==> config.mk <==
export PLATFORM = asap7
export DESIGN_NAME = acc_seq
export DESIGN_NICKNAME = d
export VERILOG_FILES = /design/src/rtl/acc_seq_pkg.sv /design/src/rtl/acc_seq_addsub.sv /design/src/rtl/acc_seq.sv
export SDC_FILE = /design/constraint.sdc
export NUM_CORES = 1
export LEC_CHECK = 0
export ABC_AREA = 0
export BUFFER_PORTS_ARGS = -buffer_cell BUFx2_ASAP7_75t_R
export CAP_MARGIN = 5
export CORE_UTILIZATION = 50
export CORNER = BC
export CTS_CLUSTER_SIZE = 12
export DETAILED_ROUTE_END_ITERATION = 8
export MAX_ROUTING_LAYER = M5
export PLACE_DENSITY = 0.77
export SYNTH_ARGS = -nofsm -noshare
export SYNTH_HDL_FRONTEND = slang
export SYNTH_SLANG_ARGS = --single-unit
export TNS_END_PERCENT = 5
==> constraint.sdc <==
# times in ps, capacitances in fF
create_clock -name clk -period 246 [get_ports clk]
set_input_delay 36.9 -clock clk [delete_from_list [all_inputs] [get_ports clk]]
set_output_delay 36.9 -clock clk [all_outputs]
set_load 2 [all_outputs]
==> src/rtl/acc_seq_pkg.sv <==
// acc_seq_pkg: shared encodings and helpers for the acc_seq accumulator sequencer.
//   op_t     command opcodes carried on in_op
//   state_t  handshake FSM states
//   cmd_t    command captured at acceptance
//   signed_ovf  two's-complement overflow of a 4-bit add with pre-inverted operand
package acc_seq_pkg;

    localparam int ACC_W = 4;

    typedef enum logic [1:0] {
        OP_LOAD  = 2'b00,
        OP_ADD   = 2'b01,
        OP_SUB   = 2'b10,
        OP_CLEAR = 2'b11
    } op_t;

    typedef enum logic [1:0] {
        IDLE = 2'b00,
        EXEC = 2'b01,
        RESP = 2'b10
    } state_t;

    typedef struct packed {
        op_t              op;
        logic [ACC_W-1:0] data;
    } cmd_t;

    // Overflow when both effective operands share a sign and the result's sign differs.
    function automatic logic signed_ovf(
        input logic [ACC_W-1:0] a,
        input logic [ACC_W-1:0] b_eff,
        input logic [ACC_W-1:0] r
    );
        return (a[ACC_W-1] == b_eff[ACC_W-1]) && (r[ACC_W-1] != a[ACC_W-1]);
    endfunction

endpackage

==> src/rtl/acc_seq_addsub.sv <==
// acc_seq_addsub: 4-bit adder/subtractor, result = operand_a +/- operand_b mod 16.
//   result     out  sum (mode=0) or difference (mode=1)
//   operand_a  in   first operand
//   operand_b  in   second operand
//   mode       in   0 add, 1 subtract
module acc_seq_addsub (
    output logic [3:0] result,
    input  logic [3:0] operand_a,
    input  logic [3:0] operand_b,
    input  logic       mode
);

    // Subtraction as a + ~b + 1, so one carry chain serves both modes.
    always_comb result = operand_a + (operand_b ^ {4{mode}}) + {3'b000, mode};

endmodule

==> src/rtl/acc_seq.sv <==
// acc_seq: handshake-driven 4-bit accumulator executing LOAD/ADD/SUB/CLEAR commands.
//   clk, rst        clock, synchronous active-high reset
//   in_valid/ready  command handshake; in_op opcode, in_data signed operand
//   out_valid/ready response handshake
//   out_acc         accumulator after last command; out_ovf its signed overflow
//   out_zero        out_acc == 0; out_sticky OR of overflows since CLEAR/reset
//   op_count        executed-command counter, wraps at 2^CNT_W
module acc_seq
    import acc_seq_pkg::*;
#(
    parameter int CNT_W = 8
) (
    input  logic             clk,
    input  logic             rst,
    input  logic             in_valid,
    output logic             in_ready,
    input  logic [1:0]       in_op,
    input  logic [3:0]       in_data,
    output logic             out_valid,
    input  logic             out_ready,
    output logic [3:0]       out_acc,
    output logic             out_ovf,
    output logic             out_zero,
    output logic             out_sticky,
    output logic [CNT_W-1:0] op_count
);

    state_t           state, state_nx;
    cmd_t             cmd;
    logic [ACC_W-1:0] acc, sum, b_eff;
    logic             ovf, sticky, mode, arith, is_load, is_clear, ovf_nx;
    logic [CNT_W-1:0] cnt;

    always_ff @(posedge clk) state <= rst ? IDLE : state_nx;

    always_comb
        state_nx = (state == IDLE) ? (in_valid ? EXEC : IDLE) :
                   (state == EXEC) ? RESP :
                   (out_ready ? IDLE : RESP);

    always_comb begin
        in_ready  = (state == IDLE);
        out_valid = (state == RESP);
    end

    always_comb begin
        mode     = (cmd.op == OP_SUB);
        is_load  = (cmd.op == OP_LOAD);
        is_clear = (cmd.op == OP_CLEAR);
        arith    = !is_load && !is_clear;
        b_eff    = cmd.data ^ {ACC_W{mode}};
        ovf_nx   = arith && signed_ovf(acc, b_eff, sum);
    end

    acc_seq_addsub u_addsub (
        .result    (sum),
        .operand_a (acc),
        .operand_b (cmd.data),
        .mode      (mode)
    );

    // Command is latched only on the IDLE handshake, so input traffic during
    // EXEC/RESP cannot disturb the operation in flight.
    always_ff @(posedge clk) begin
        if (rst) begin
            cmd    <= '{op: OP_LOAD, data: '0};
            acc    <= '0;
            ovf    <= 1'b0;
            sticky <= 1'b0;
            cnt    <= '0;
        end else begin
            if (in_ready && in_valid) begin
                cmd.op   <= op_t'(in_op);
                cmd.data <= in_data;
            end
            if (state == EXEC) begin
                acc    <= is_load ? cmd.data : is_clear ? '0 : sum;
                ovf    <= ovf_nx;
                sticky <= is_clear ? 1'b0 : (sticky | ovf_nx);
                cnt    <= cnt + CNT_W'(1);
            end
        end
    end

    always_comb begin
        out_acc    = acc;
        out_ovf    = ovf;
        out_sticky = sticky;
        out_zero   = (acc == '0);
        op_count   = cnt;
    end

endmodule

; After elaboration in Yosys (flattened, before gate mapping)
; Cells that the tools add are included.
[totals]
regBits = 22
latchBits = 0
mem_bits_rw = 0
rom_bits = 0
inputBits = 10
output_inout_bits = 17
wordCells = 34
memories = 0
[classes]
n_addsub = 3
multipliers = 0
n_div = 0
magnitude_cmp = 0
eq_ne = 6
shifts = 0
muxes = 7
n_bitwise = 2
reduce_logical = 9
[ops]
columns = cell, count
row1 = $add A8 B1 Y8 const B, 1
row2 = $mux W4, 2
row3 = $eq A2 B2 Y1 const B, 3
row4 = $mux W2, 3
row5 = $add A4 B1 Y4, 1
row6 = $add A4 B4 Y4, 1
row7 = $logic_and A1 B1 Y1, 4
row8 = $logic_not A2 Y1, 2
row9 = $logic_not A4 Y1, 1
row10 = $xor A4 B4 Y4, 1
row11 = $eq A2 B1 Y1 const B, 1
row12 = $logic_not A1 Y1, 2
row13 = $mux W1, 2
row14 = $eq A1 B1 Y1, 1
row15 = $ne A1 B1 Y1, 1
row16 = $or A1 B1 Y1, 1

; Logic depth before layout (Yosys ltp)
; Gate-level depths: netlist of run 1.
[logic_depth]
depth_word = 9
mapped_depth = 9

; By module
; A second synthesis of run 1 with hierarchy kept.
[unflattened]
hier_cells = 140
hier_area_um2 = 18.152
[by_module_without_submodules]
columns = module, n_inst, cells_per_inst, area_per_inst_um2
row1 = acc_seq, 1, 117, 15.528
row2 = acc_seq_addsub, 1, 23, 2.624

; Least setup slack after synthesis of run 1
; Ideal clock, no wire load.
[synth_path]
path_kind = flip-flop to flip-flop
startpoint = register cmd[4] (netlist bit)
endpoint = register acc[1] (netlist: out_acc[1])
setup_ps = 15.2
arrival_ps = 229.8
t_required_ps = 230.8
path_slack_ps = 1.0
path_stages_with_launch = 9
period_less_slack_ps = 245.0
path_cell_list = DFFHQNx1 BUFx2 AND2x2 XNOR2x2 FAx1 INVx1 OA21x2 AO221x2 OA211x2
[synth_between]
elab_chain_cells = 6
word_cells_on_any_way = 8
cone_classes = add/sub: 2 / eq/ne: 2 / mux: 2 / bitwise: 1 / reduce/logical: 1
[synth_rtl]
columns = element, line_no
row1 = start: declaration, acc_seq.sv:29  ; cmd_t cmd;
row2 = start signal: assignment, acc_seq.sv:66  ; cmd <= '{op: OP_LOAD, data: '0};
row3 = $eq A2 B2 Y1, acc_seq.sv:47  ; mode = (cmd.op == OP_SUB);
row4 = $xor A4 B4 Y4, acc_seq_addsub.sv:14  ; always_comb result = operand_a + (operand_b ^ {4{mode}}) + {3'b000, mode};
row5 = $add A4 B4 Y4, acc_seq_addsub.sv:14
row6 = $add A4 B1 Y4, acc_seq_addsub.sv:14
row7 = $mux W4, acc_seq.sv:77  ; acc <= is_load ? cmd.data : is_clear ? '0 : sum;
row8 = $mux W4 *, acc_seq.sv:77
row9 = end signal: assignment, acc_seq.sv:77
row10 = end: declaration, acc_seq.sv:30  ; logic [ACC_W-1:0] acc, sum, b_eff;
; Every way passes the cells marked *; elsewhere a longest branch is shown, timed or not.
; A chain may end at the register's enable or synchronous reset.

; Worst setup path in the final report of run 1
[layout_path]
startpoint = register cmd[5] (netlist bit)
endpoint = register acc[1] (netlist: out_acc[1])
; Same word-level chain as after synthesis.

==> impl_summary.txt, run 1 <==
----------------------------------------------------
[Routing]
  Total via count after detailed routing ... 1460
  Count of nets left with antenna violations after detail routing ... 0
  Iteration count of the initial detailed-routing pass ... 3
  DRC Markers ... 0
  Iteration-0 DRC count of the detailed router ... 56
  Wire length per cell ... 1.50 um
  Total length of routed wires ... 342 um
  Routed via count divided by cell count ... 6.40

[STA]
  RSZ-0062 raised after global routing ... no
  Fraction of the cycle the final worst path needs ... 86.7%
  Worst Tran Pin Value ... 97.4 ps
  Final slew viol count ... 0
  Period minus WS final ... 213 ps
  Worst relative slew slack ... 69.6%
  Final Skew ... 2.51 ps
  Max Clk Rate ... 4.69 GHz
  Setup tns final ... 0 ps
  Hold violation count in the final report ... 0
  Count of final setup violators ... 0

[Worst setup path]
  Most used cell, CP ... INVx1
  Crit end category ... flop
  Crit path largest cell delay ... 42 ps
  Critical path cell sequence ... INVx1 -> AND2x2 -> XNOR2x2 -> FAx1 -> INVx1 -> OA21x2 -> AO221x2 -> OA211x2
  CP max-delay cell ... DFFHQNx1
  Critical path buffer and inverter count ... 2
  Setup Crit Path Kind ... reg -> reg
  R2R Setup Slk ... 33 ps
  CP arrival ... 243 ps
  Worst path top cell family by delay ... compound AO/OA/AOI/OAI gates
  WP data required ... 276 ps
  Crit path launch type ... flop
  Max FO, Critical Path ... 4

[Placed design]
  IO buf count ... 26
  Final estimated routing congestion in global placement ... 0.542
  Placed wire-length estimate ... 270 um
  Placed cell area ... 22.1 um2

[Run status]
  Outcome ... completed

[CTS]
  Number of buffers inserted by hold repair at cts ... 0
  Clock Path Buffers ... 2
  Clock insertion delay at the later pin of the skew report ... 35 ps
  CTS clock-pin slew for the worst setup and hold paths ... 28 ps
  Root Buffer ... BUFx2
  Post-CTS Setup Inserts ... 0
  TritonCTS clock tree ... built
  Clock Sinks ... 22
  Clock buffer count from CTS ... 3
  Number of cells upsized or downsized after cts ... 0
  H-tree lvl count ... 1

[Synth]
  Adder and majority gate portion of the synthesized area ... 1.06%
  Yosys cell types ... 32
  Post-synthesis sequential area ratio ... 33.3%
  Syn avg cell area ... 0.121 um2
  Area share of and/or/nand/nor cells after synthesis ... 25.9%
  Netlist Area Pre-Place ... 19.3 um2
  Compound-Gate Fraction of Synth Area ... 23.5%
  Share of the synthesized netlist area taken by xor and xnor gates ... 6.81%
  #FFs+latches synth ... 22
  Main combinational cell family by area after synthesis ... simple AND/OR/NAND/NOR gates
  Synth Warn # ... 1
  Gate count of the mapped netlist ... 159
  Synthesized Nets ... 170

[Floorplanning]
  Effective utilization at floorplan ... 52.7%
  Die extent in y ... 8.21 um
  Floorplan die width ... 8.21 um
  IO Pins ... 27
  Std-Cell Rows ... 22
  Die area ... 67.4 um2
  Floorplan Core Area ... 36.6 um2

[Final layout]
  Layout cell share with drive strength beyond 1 ... 39.1%
  Relative area change from synthesis to final layout ... 16.2%
  Fillcell total ... 211
  Design area ... 22.4 um2
  Net count, final ... 196
  Antenna cells ... 0

[Job]
  Reported max-cap violation count ... 0

[Power]
  Worst vdd ir ... 3.65 mV
  Power per standard cell area ... 14100 nW/um2
  Leakage ... 0.0141 uW

[Global routing]
  GRT overflow ... 0
  Via count of the first global-routing pass ... 1420
  All-Layer GR Usage ... 8.71%
  Pin count of the biggest net entering global routing ... 23
  Wire length of the first global-routing pass ... 589 um

[Worst hold path]
  Min-Delay Path Class ... in -> reg

----------------------------------------------------
-- placed cells by master, fill, tap and decap left out, types with 3 or more instances in the layout --
cell / n
NAND2x1: 6
AND4x1: 4
XNOR2x2: 5
AND3x1: 17
OA21x2: 3
OR3x1: 4
AO21x1: 14
AND2x2: 10
AO32x1: 4
OAI21x1: 3
BUFx2: 29
INVx1: 25
OR2x2: 4
DFFHQNx1: 22
BUFx3: 3
OA211x2: 10
-- flip-flops by register name (all words and copies together), names as in the netlist --
register,count
cmd,6
op_count,8
out_acc,4
out_ovf,1
out_sticky,1
state,2
-- stage by stage --
stage | instances | utilization, % | worst slack, ps | hold WS, ps | power, uW
global placement | 224 | 60.3 | 36.3 | 45.9 | 251
global route | 228 | 61.2 | 28.0 | 9.10 | 325
CTS | 228 | 61.2 | 34.2 | 9.74 | 318
finish | 228 | 61.2 | 32.8 | 10.1 | 317
floorplan | 159 | - | 0.969 | 32.7 | 239
detailed placement | 224 | 60.3 | 32.7 | 45.8 | 253
-- final timing paths --
path / from / to / depth (start not counted)
max: cmd[5]$_SDFFE_PP0P_ / out_acc[1]$_SDFFE_PP0P_ / 8
min reg2reg: out_ovf$_SDFFE_PP0P_ / out_ovf$_SDFFE_PP0P_ / 2
min: out_ready / state[1]$_SDFF_PP0_ / 2
max reg2reg: cmd[5]$_SDFFE_PP0P_ / out_acc[1]$_SDFFE_PP0P_ / 8
-- synth_stat cells --
cell | count | share of area [%]
OR2x2 | 4 | 1.8
AOI21x1 | 1 | 0.61
AO221x2 | 1 | 0.83
AOI211x1 | 2 | 1.8
OR3x2 | 1 | 0.53
INVx1 | 25 | 5.7
AO222x2 | 1 | 0.91
AND4x2 | 1 | 0.61
OA21x2 | 3 | 1.6
NOR3x1 | 1 | 0.83
INVx3 | 1 | 0.38
OR3x1 | 4 | 1.8
OAI21x1 | 3 | 1.8
XNOR2x2 | 5 | 4.2
XNOR2x1 | 2 | 1.8
AO32x1 | 4 | 2.4
FAx1 | 1 | 1.1
AO21x1 | 14 | 6.4
OR5x1 | 1 | 0.61
AND5x1 | 1 | 0.61
NAND2x1 | 6 | 2.7
BUFx2 | 7 | 2.6
NOR2x1 | 2 | 0.91
AND2x2 | 10 | 4.5
BUFx6f | 1 | 0.76
DFFHQNx1 | 22 | 33
XOR2x2 | 1 | 0.83
OA31x2 | 1 | 1.1
OA211x2 | 10 | 6.1
OR4x1 | 2 | 1.1
AND3x1 | 17 | 7.7
AND4x1 | 4 | 2.1
-- layout make-up --
cell class | instances | area (um2) | share of cell area [%]
clock buffers | 4 | 0.335 | 1.50
inverters | 26 | 1.17 | 5.21
multi-input cells | 103 | 11.0 | 49.3
flip-flops and latches | 22 | 6.42 | 28.6
well taps | 44 | 1.28 | 5.73
repair buffers | 29 | 2.16 | 9.64
-- cells by family after synthesis --
group                    after synthesis
AO/OA/AOI/OAI                         40
XOR/XNOR                               8
adder cells (fa/ha/maj)                1
buffers and inverters                 34
flip-flops                            22
AND/OR/NAND/NOR                       54
-- report_power, final --
group          switching [uW]  internal [uW]  total [uW]
logic                    47.2           48.8        95.9
registers                8.04            144         152
clock network            42.4           26.4        68.8
-- metal layers --
metal  vias up  share of wire (%)  wire length, um  GRT usage [%]
M7           -                  0                0              -
M6           0                  0                0              -
M5           0                2.9               10           2.64
M4          15                7.0               24           1.66
M3          85                 47              160           12.6
M2         762                 43              146           15.7
M1         598                  -                -              -
-- worst reg2reg max path, stage by stage (launching register included) --
cell and delay, ps:
DFFHQNx1 42, INVx1 12, AND2x2 20, XNOR2x2 28, FAx1 39, INVx1 11, OA21x2 16, AO221x2 20
OA211x2 19
No activity file was read; power rests on OpenSTA's default activity.
==> run 2, diff against run 1 <==
--- a/config.mk
+++ b/config.mk
@@ -10,3 +10,3 @@
 export CAP_MARGIN = 5
-export CORE_UTILIZATION = 50
+export CORE_UTILIZATION = 47
 export CORNER = BC
@@ -15,3 +15,3 @@
 export MAX_ROUTING_LAYER = M5
-export PLACE_DENSITY = 0.77
+export PLACE_DENSITY = 0.73
 export SYNTH_ARGS = -nofsm -noshare
@@ -19,2 +19,2 @@
 export SYNTH_SLANG_ARGS = --single-unit
-export TNS_END_PERCENT = 5
+export TNS_END_PERCENT = 20
==> constraint.sdc (replaced) <==
# times in ps, capacitances in fF
create_clock -name clk -period 246 [get_ports clk]
set_input_delay 12.3 -clock clk [delete_from_list [all_inputs] [get_ports clk]]
set_output_delay 12.3 -clock clk [all_outputs]
set_load 2 [all_outputs]
==> impl_summary.txt, run 2 (synthesis results as in run 1) <==
----------------------------------------------------
[Final layout]
  Net count, final ... 208
  Max FFs per register ... 8
  Relative area change from synthesis to final layout ... 20.8%
  Antenna cells ... 0
  Layout cell share with drive strength beyond 1 ... 42.9%
  Commonest cells after routing, fill and taps aside ... BUFx2, INVx1, DFFHQNx1, AND3x1, AO21x1
  Most common cell after layout, fill and taps aside ... BUFx2

[STA]
  Count of final setup violators ... 0
  Worst relative slew slack ... 70.9%
  Worst hold slack after final layout ... 3.31 ps
  Max Clk Rate ... 4.62 GHz
  Fraction of the cycle the final worst path needs ... 88.0%
  RSZ-0062 raised after global routing ... no
  Final slew viol count ... 0
  Period minus WS final ... 217 ps
  Final Skew ... 3.71 ps
  Hold violation count in the final report ... 0
  Worst Tran Pin Value ... 93.1 ps
  Setup tns final ... 0 ps

[Routing]
  Iteration count of the initial detailed-routing pass ... 4
  Routed via count divided by cell count ... 6.02
  DRC Markers ... 0
  Total length of routed wires ... 341 um
  Count of nets left with antenna violations after detail routing ... 0
  Wire length per cell ... 1.41 um
  Iteration-0 DRC count of the detailed router ... 25
  Total via count after detailed routing ... 1457

[Power]
  Sw Pwr ... 100 uW
  Combinational group share of total power ... 31.9%
  Internal power consumption ... 215 uW
  Clock network fraction of total power ... 20.0%
  Part of the total power dissipated in sequential elements ... 48.1%
  Leakage ... 0.0145 uW
  Worst vdd ir ... 4.41 mV
  Fraction of power spent switching nets ... 31.9%
  Power per standard cell area ... 13500 nW/um2

[Run status]
  Outcome ... completed

[Job]
  Reported max-cap violation count ... 0

[Floorplanning]
  Die extent in y ... 8.40 um
  Std-Cell Rows ... 23
  Floorplan die width ... 8.40 um
  Die area ... 70.6 um2
  Floorplan Core Area ... 39.6 um2
  Effective utilization at floorplan ... 48.7%
  IO Pins ... 27

[Worst setup path]
  CP arrival ... 244 ps
  Crit end category ... flop
  WP data required ... 274 ps
  Number of cell instances on the worst register-to-register path ... 8
  Crit path launch type ... flop
  Max FO, Critical Path ... 4
  Setup Crit Path Kind ... reg -> reg

[Global routing]
  Via count of the first global-routing pass ... 1409
  All-Layer GR Usage ... 8.37%
  Wire length of the first global-routing pass ... 585 um
  Pin count of the biggest net entering global routing ... 23
  GRT overflow ... 0

[Placed design]
  Placed wire-length estimate ... 271 um
  Final estimated routing congestion in global placement ... 0.527
  IO buf count ... 26

[CTS]
  Number of cells upsized or downsized after cts ... 0
  Clock Sinks ... 22
  Clock Path Buffers ... 2
  CTS clock-pin slew for the worst setup and hold paths ... 30 ps
  Clock buffer count from CTS ... 3
  Root Buffer ... BUFx2
  Clock insertion delay at the later pin of the skew report ... 37 ps
  H-tree lvl count ... 1
  Post-CTS Setup Inserts ... 0
  TritonCTS clock tree ... built

[Worst hold path]
  Number of cells traversed by the worst hold path ... 3
  Min-Delay Path Class ... in -> reg

----------------------------------------------------
[run 2: path summary, 6_finish.rpt]
| kind | startpoint | end | slack, ps |
|---|---|---|---|
| min | in_valid | state[0]$_SDFF_PP0_ | 3 |
| max | cmd[5]$_SDFFE_PP0P_ | out_acc[1]$_SDFFE_PP0P_ | 29 |
| min reg2reg | out_ovf$_SDFFE_PP0P_ | out_ovf$_SDFFE_PP0P_ | 47 |
| max reg2reg | cmd[5]$_SDFFE_PP0P_ | out_acc[1]$_SDFFE_PP0P_ | 29 |
[run 2: area by class of cell]
type / count / area, um2
repair buffers: 41 / 3.03
well taps: 46 / 1.34
multi-input cells: 103 / 11.0
flip-flops and latches: 22 / 6.42
fillers: 208 / 16.3
clock buffers: 3 / 0.219
inverters: 26 / 1.17
clock inverters: 1 / 0.0729
[run 2: per-stage QoR]
stage / setup WS (ps) / std cells / power, uW / utilization, % / cell area (um2)
3_3_place_gp: 36.1 / 226 / 252 / 55.9 / 22.1
5_1_grt: 21.1 / 242 / 325 / 58.8 / 23.3
2_1_floorplan: 0.969 / 159 / 239 / - / 19.3
4_1_cts: 29.9 / 242 / 316 / 58.8 / 23.3
6_report: 29.4 / 242 / 315 / 58.8 / 23.3
3_5_place_dp: 30.6 / 226 / 253 / 55.9 / 22.1
[run 2: repair_timing]
| action | CTS | global route |
|---|---|---|
| endpoints found under the hold margin | 9 | 0 |
| hold buffers | 12 | 0 |
| setup endpoints to repair | 0 | 0 |
[run 2: power by group through the flow]
stage | clock [uW] | combinational [uW] | sequential (uW)
CTS | 63.6 | 101 | 151
global placement | 0 | 94.9 | 157
global route | 67.6 | 105 | 152
floorplan | 0 | 82.5 | 156
finish | 63.2 | 101 | 152
detailed placement | 0 | 96.2 | 157
[run 2: critical path, cell delays in order, from the launching register on]
cell and delay [ps]:
DFFHQNx1 42, INVx1 10, AND2x2 19, XNOR2x2 28
FAx1 40, INVx1 12, OA21x2 16, AO221x2 20
OA211x2 19
[run 2: layer usage]
metal / track usage, % / routed length (um)
M2: 13.5 / 136
M3: 13.2 / 167
M4: 2.58 / 23
M5: 1.95 / 14
M6: - / 0
M7: - / 0
==> run 3, diff against run 2 <==
Settings changed: PLACE_DENSITY 0.73 to unset, PLACE_DENSITY_LB_ADDON set to 0.1.
Clock period 246 ps to 230 ps, I/O delays scaled along.
==> impl_summary.txt, run 3 (synthesis results as in run 1) <==
----------------------------------------------------
[Run status]
  Outcome ... completed

[Global routing]
  Via count of the first global-routing pass ... 1423
  All-Layer GR Usage ... 8.67%
  GRT overflow ... 0
  Wire length of the first global-routing pass ... 597 um
  Pin count of the biggest net entering global routing ... 23

[Power]
  Sw Pwr ... 108 uW
  Leakage ... 0.0148 uW
  Clock network fraction of total power ... 20.1%
  Combinational group share of total power ... 32.0%
  Internal power consumption ... 231 uW
  Part of the total power dissipated in sequential elements ... 47.9%
  Worst vdd ir ... 4.71 mV
  Power per standard cell area ... 14400 nW/um2
  Fraction of power spent switching nets ... 31.8%

[Floorplanning]
  Effective utilization at floorplan ... 48.7%
  IO Pins ... 27
  Std-Cell Rows ... 23
  Die extent in y ... 8.40 um
  Die area ... 70.6 um2
  Floorplan Core Area ... 39.6 um2
  Floorplan die width ... 8.40 um

[Routing]
  DRC Markers ... 0
  Iteration count of the initial detailed-routing pass ... 3
  Total length of routed wires ... 346 um
  Iteration-0 DRC count of the detailed router ... 57
  Count of nets left with antenna violations after detail routing ... 0
  Routed via count divided by cell count ... 6.16
  Total via count after detailed routing ... 1498
  Wire length per cell ... 1.42 um

[Placed design]
  IO buf count ... 26
  DP Cell Count ... 227
  Final estimated routing congestion in global placement ... 0.543
  Post-placement worst setup slack ... 17.5 ps
  Placed cell area ... 22.3 um2
  Placed wire-length estimate ... 270 um

[Worst setup path]
  Max FO, Critical Path ... 4
  Reg-to-Reg Start ... cmd[5]$_SDFFE_PP0P_
  Crit end category ... flop
  Setup Crit Path Kind ... reg -> reg
  Endpoint of the worst register-to-register path ... out_acc[1]$_SDFFE_PP0P_
  R2R Setup Slk ... 21 ps
  Crit path launch type ... flop
  Number of cell instances on the worst register-to-register path ... 8
  CP arrival ... 239 ps
  WP data required ... 260 ps

[Final layout]
  Layout cell share with drive strength beyond 1 ... 43.7%
  Fillcell total ... 217
  Count of non-filler cells in the finished layout ... 243
  Antenna cells ... 0
  Commonest cells after routing, fill and taps aside ... BUFx2, INVx1, DFFHQNx1, AND3x1, AO21x1
  Net count, final ... 209
  Most common cell after layout, fill and taps aside ... BUFx2
  Max FFs per register ... 8
  Design area ... 23.4 um2
  Relative area change from synthesis to final layout ... 21.6%

[Worst hold path]
  Min-Delay Path Class ... in -> reg
  Hold_sp ... in_valid
  Endpoint of the worst hold path ... state[0]$_SDFF_PP0_
  Number of cells traversed by the worst hold path ... 3

[Job]
  Reported max-cap violation count ... 0

[STA]
  Worst relative slew slack ... 69.6%
  Period minus WS final ... 209 ps
  Final Skew ... 4.04 ps
  Worst hold slack after final layout ... 1.74 ps
  Fraction of the cycle the final worst path needs ... 90.8%
  Setup tns final ... 0 ps
  Final slew viol count ... 0
  Max Clk Rate ... 4.79 GHz
  Hold violation count in the final report ... 0
  Worst Tran Pin Value ... 97.2 ps
  RSZ-0062 raised after global routing ... no
  Post-layout worst setup margin ... 21.2 ps
  Count of final setup violators ... 0

[CTS]
  Clock Sinks ... 22
  Root Buffer ... BUFx2
  Clock insertion delay at the later pin of the skew report ... 37 ps
  CTS clock-pin slew for the worst setup and hold paths ... 30 ps
  Post-CTS Setup Inserts ... 0
  H-tree lvl count ... 1
  Clock Path Buffers ... 2
  Clock buffer count from CTS ... 3
  TritonCTS clock tree ... built

----------------------------------------------------
-- run 3: area by class of cell --
class | instances | area, um2 | share of cell area [%]
Inverter | 26 | 1.17 | 4.98
Sequential cell | 22 | 6.43 | 27.4
Timing Repair Buffer | 42 | 3.18 | 13.6
Clock inverter | 1 | 0.0729 | 0.311
Clock buffer | 3 | 0.219 | 0.933
Multi-Input combinational cell | 103 | 11.0 | 47.1
Tap cell | 46 | 1.34 | 5.72
-- run 3: worst max path at each step --
stage                                          to           startpoint  slack [ps]
final                     out_acc[1]$_SDFFE_PP0P_  cmd[5]$_SDFFE_PP0P_          21
after global routing      out_acc[1]$_SDFFE_PP0P_  cmd[5]$_SDFFE_PP0P_          14
after CTS                 out_acc[1]$_SDFFE_PP0P_  cmd[5]$_SDFFE_PP0P_          22
after detailed placement  out_acc[1]$_SDFFE_PP0P_  cmd[5]$_SDFFE_PP0P_          18
after global placement    out_acc[1]$_SDFFE_PP0P_  cmd[5]$_SDFFE_PP0P_          22
after floorplan           out_acc[1]$_SDFFE_PP0P_  cmd[4]$_SDFFE_PP0P_           1
-- run 3: repair_timing --
action                                 in CTS  in global routing
gates resized for setup                     0                  0
hold buffers                               12                  0
endpoints found under the hold margin       9                  0
-- run 3: worst max-delay path, cell delays in order, from the launching register on --
cell      delay [ps]
DFFHQNx1          42
INVx1             11
AND2x2            19
XNOR2x2           27
FAx1              37
INVx1             12
OA21x2            16
AO221x2           19
OA211x2           19
-- run 3: per-stage QoR --
step,utilization [%],total power (uW)
final,59.2,339
after global routing,59.2,349
after CTS,59.2,340
after detailed placement,56.3,272
after floorplan,-,257
after global placement,56.3,271
-- run 3: power groups by stage --
stage	Combinational (uW)	Sequential, uW	Clock (uW)
5_1_grt	113	163	72.8
2_1_floorplan	89.0	168	0
3_5_place_dp	104	168	0
4_1_cts	109	162	68.8
3_3_place_gp	103	168	0
6_report	109	162	67.9
-- run 3: per-layer routing --
layer  wire length, um  global-route usage [%]  part of all wire, %  vias to the layer above
M1                   -                       -                    -                      623
M2                 146                    14.8                   42                      805
M3                 161                    12.8                   47                       56
M4                  25                    2.34                  7.2                       14
M5                  12                    2.58                  3.5                        0
M6                   0                       -                    0                        0
M7                   0                       -                    0                        -
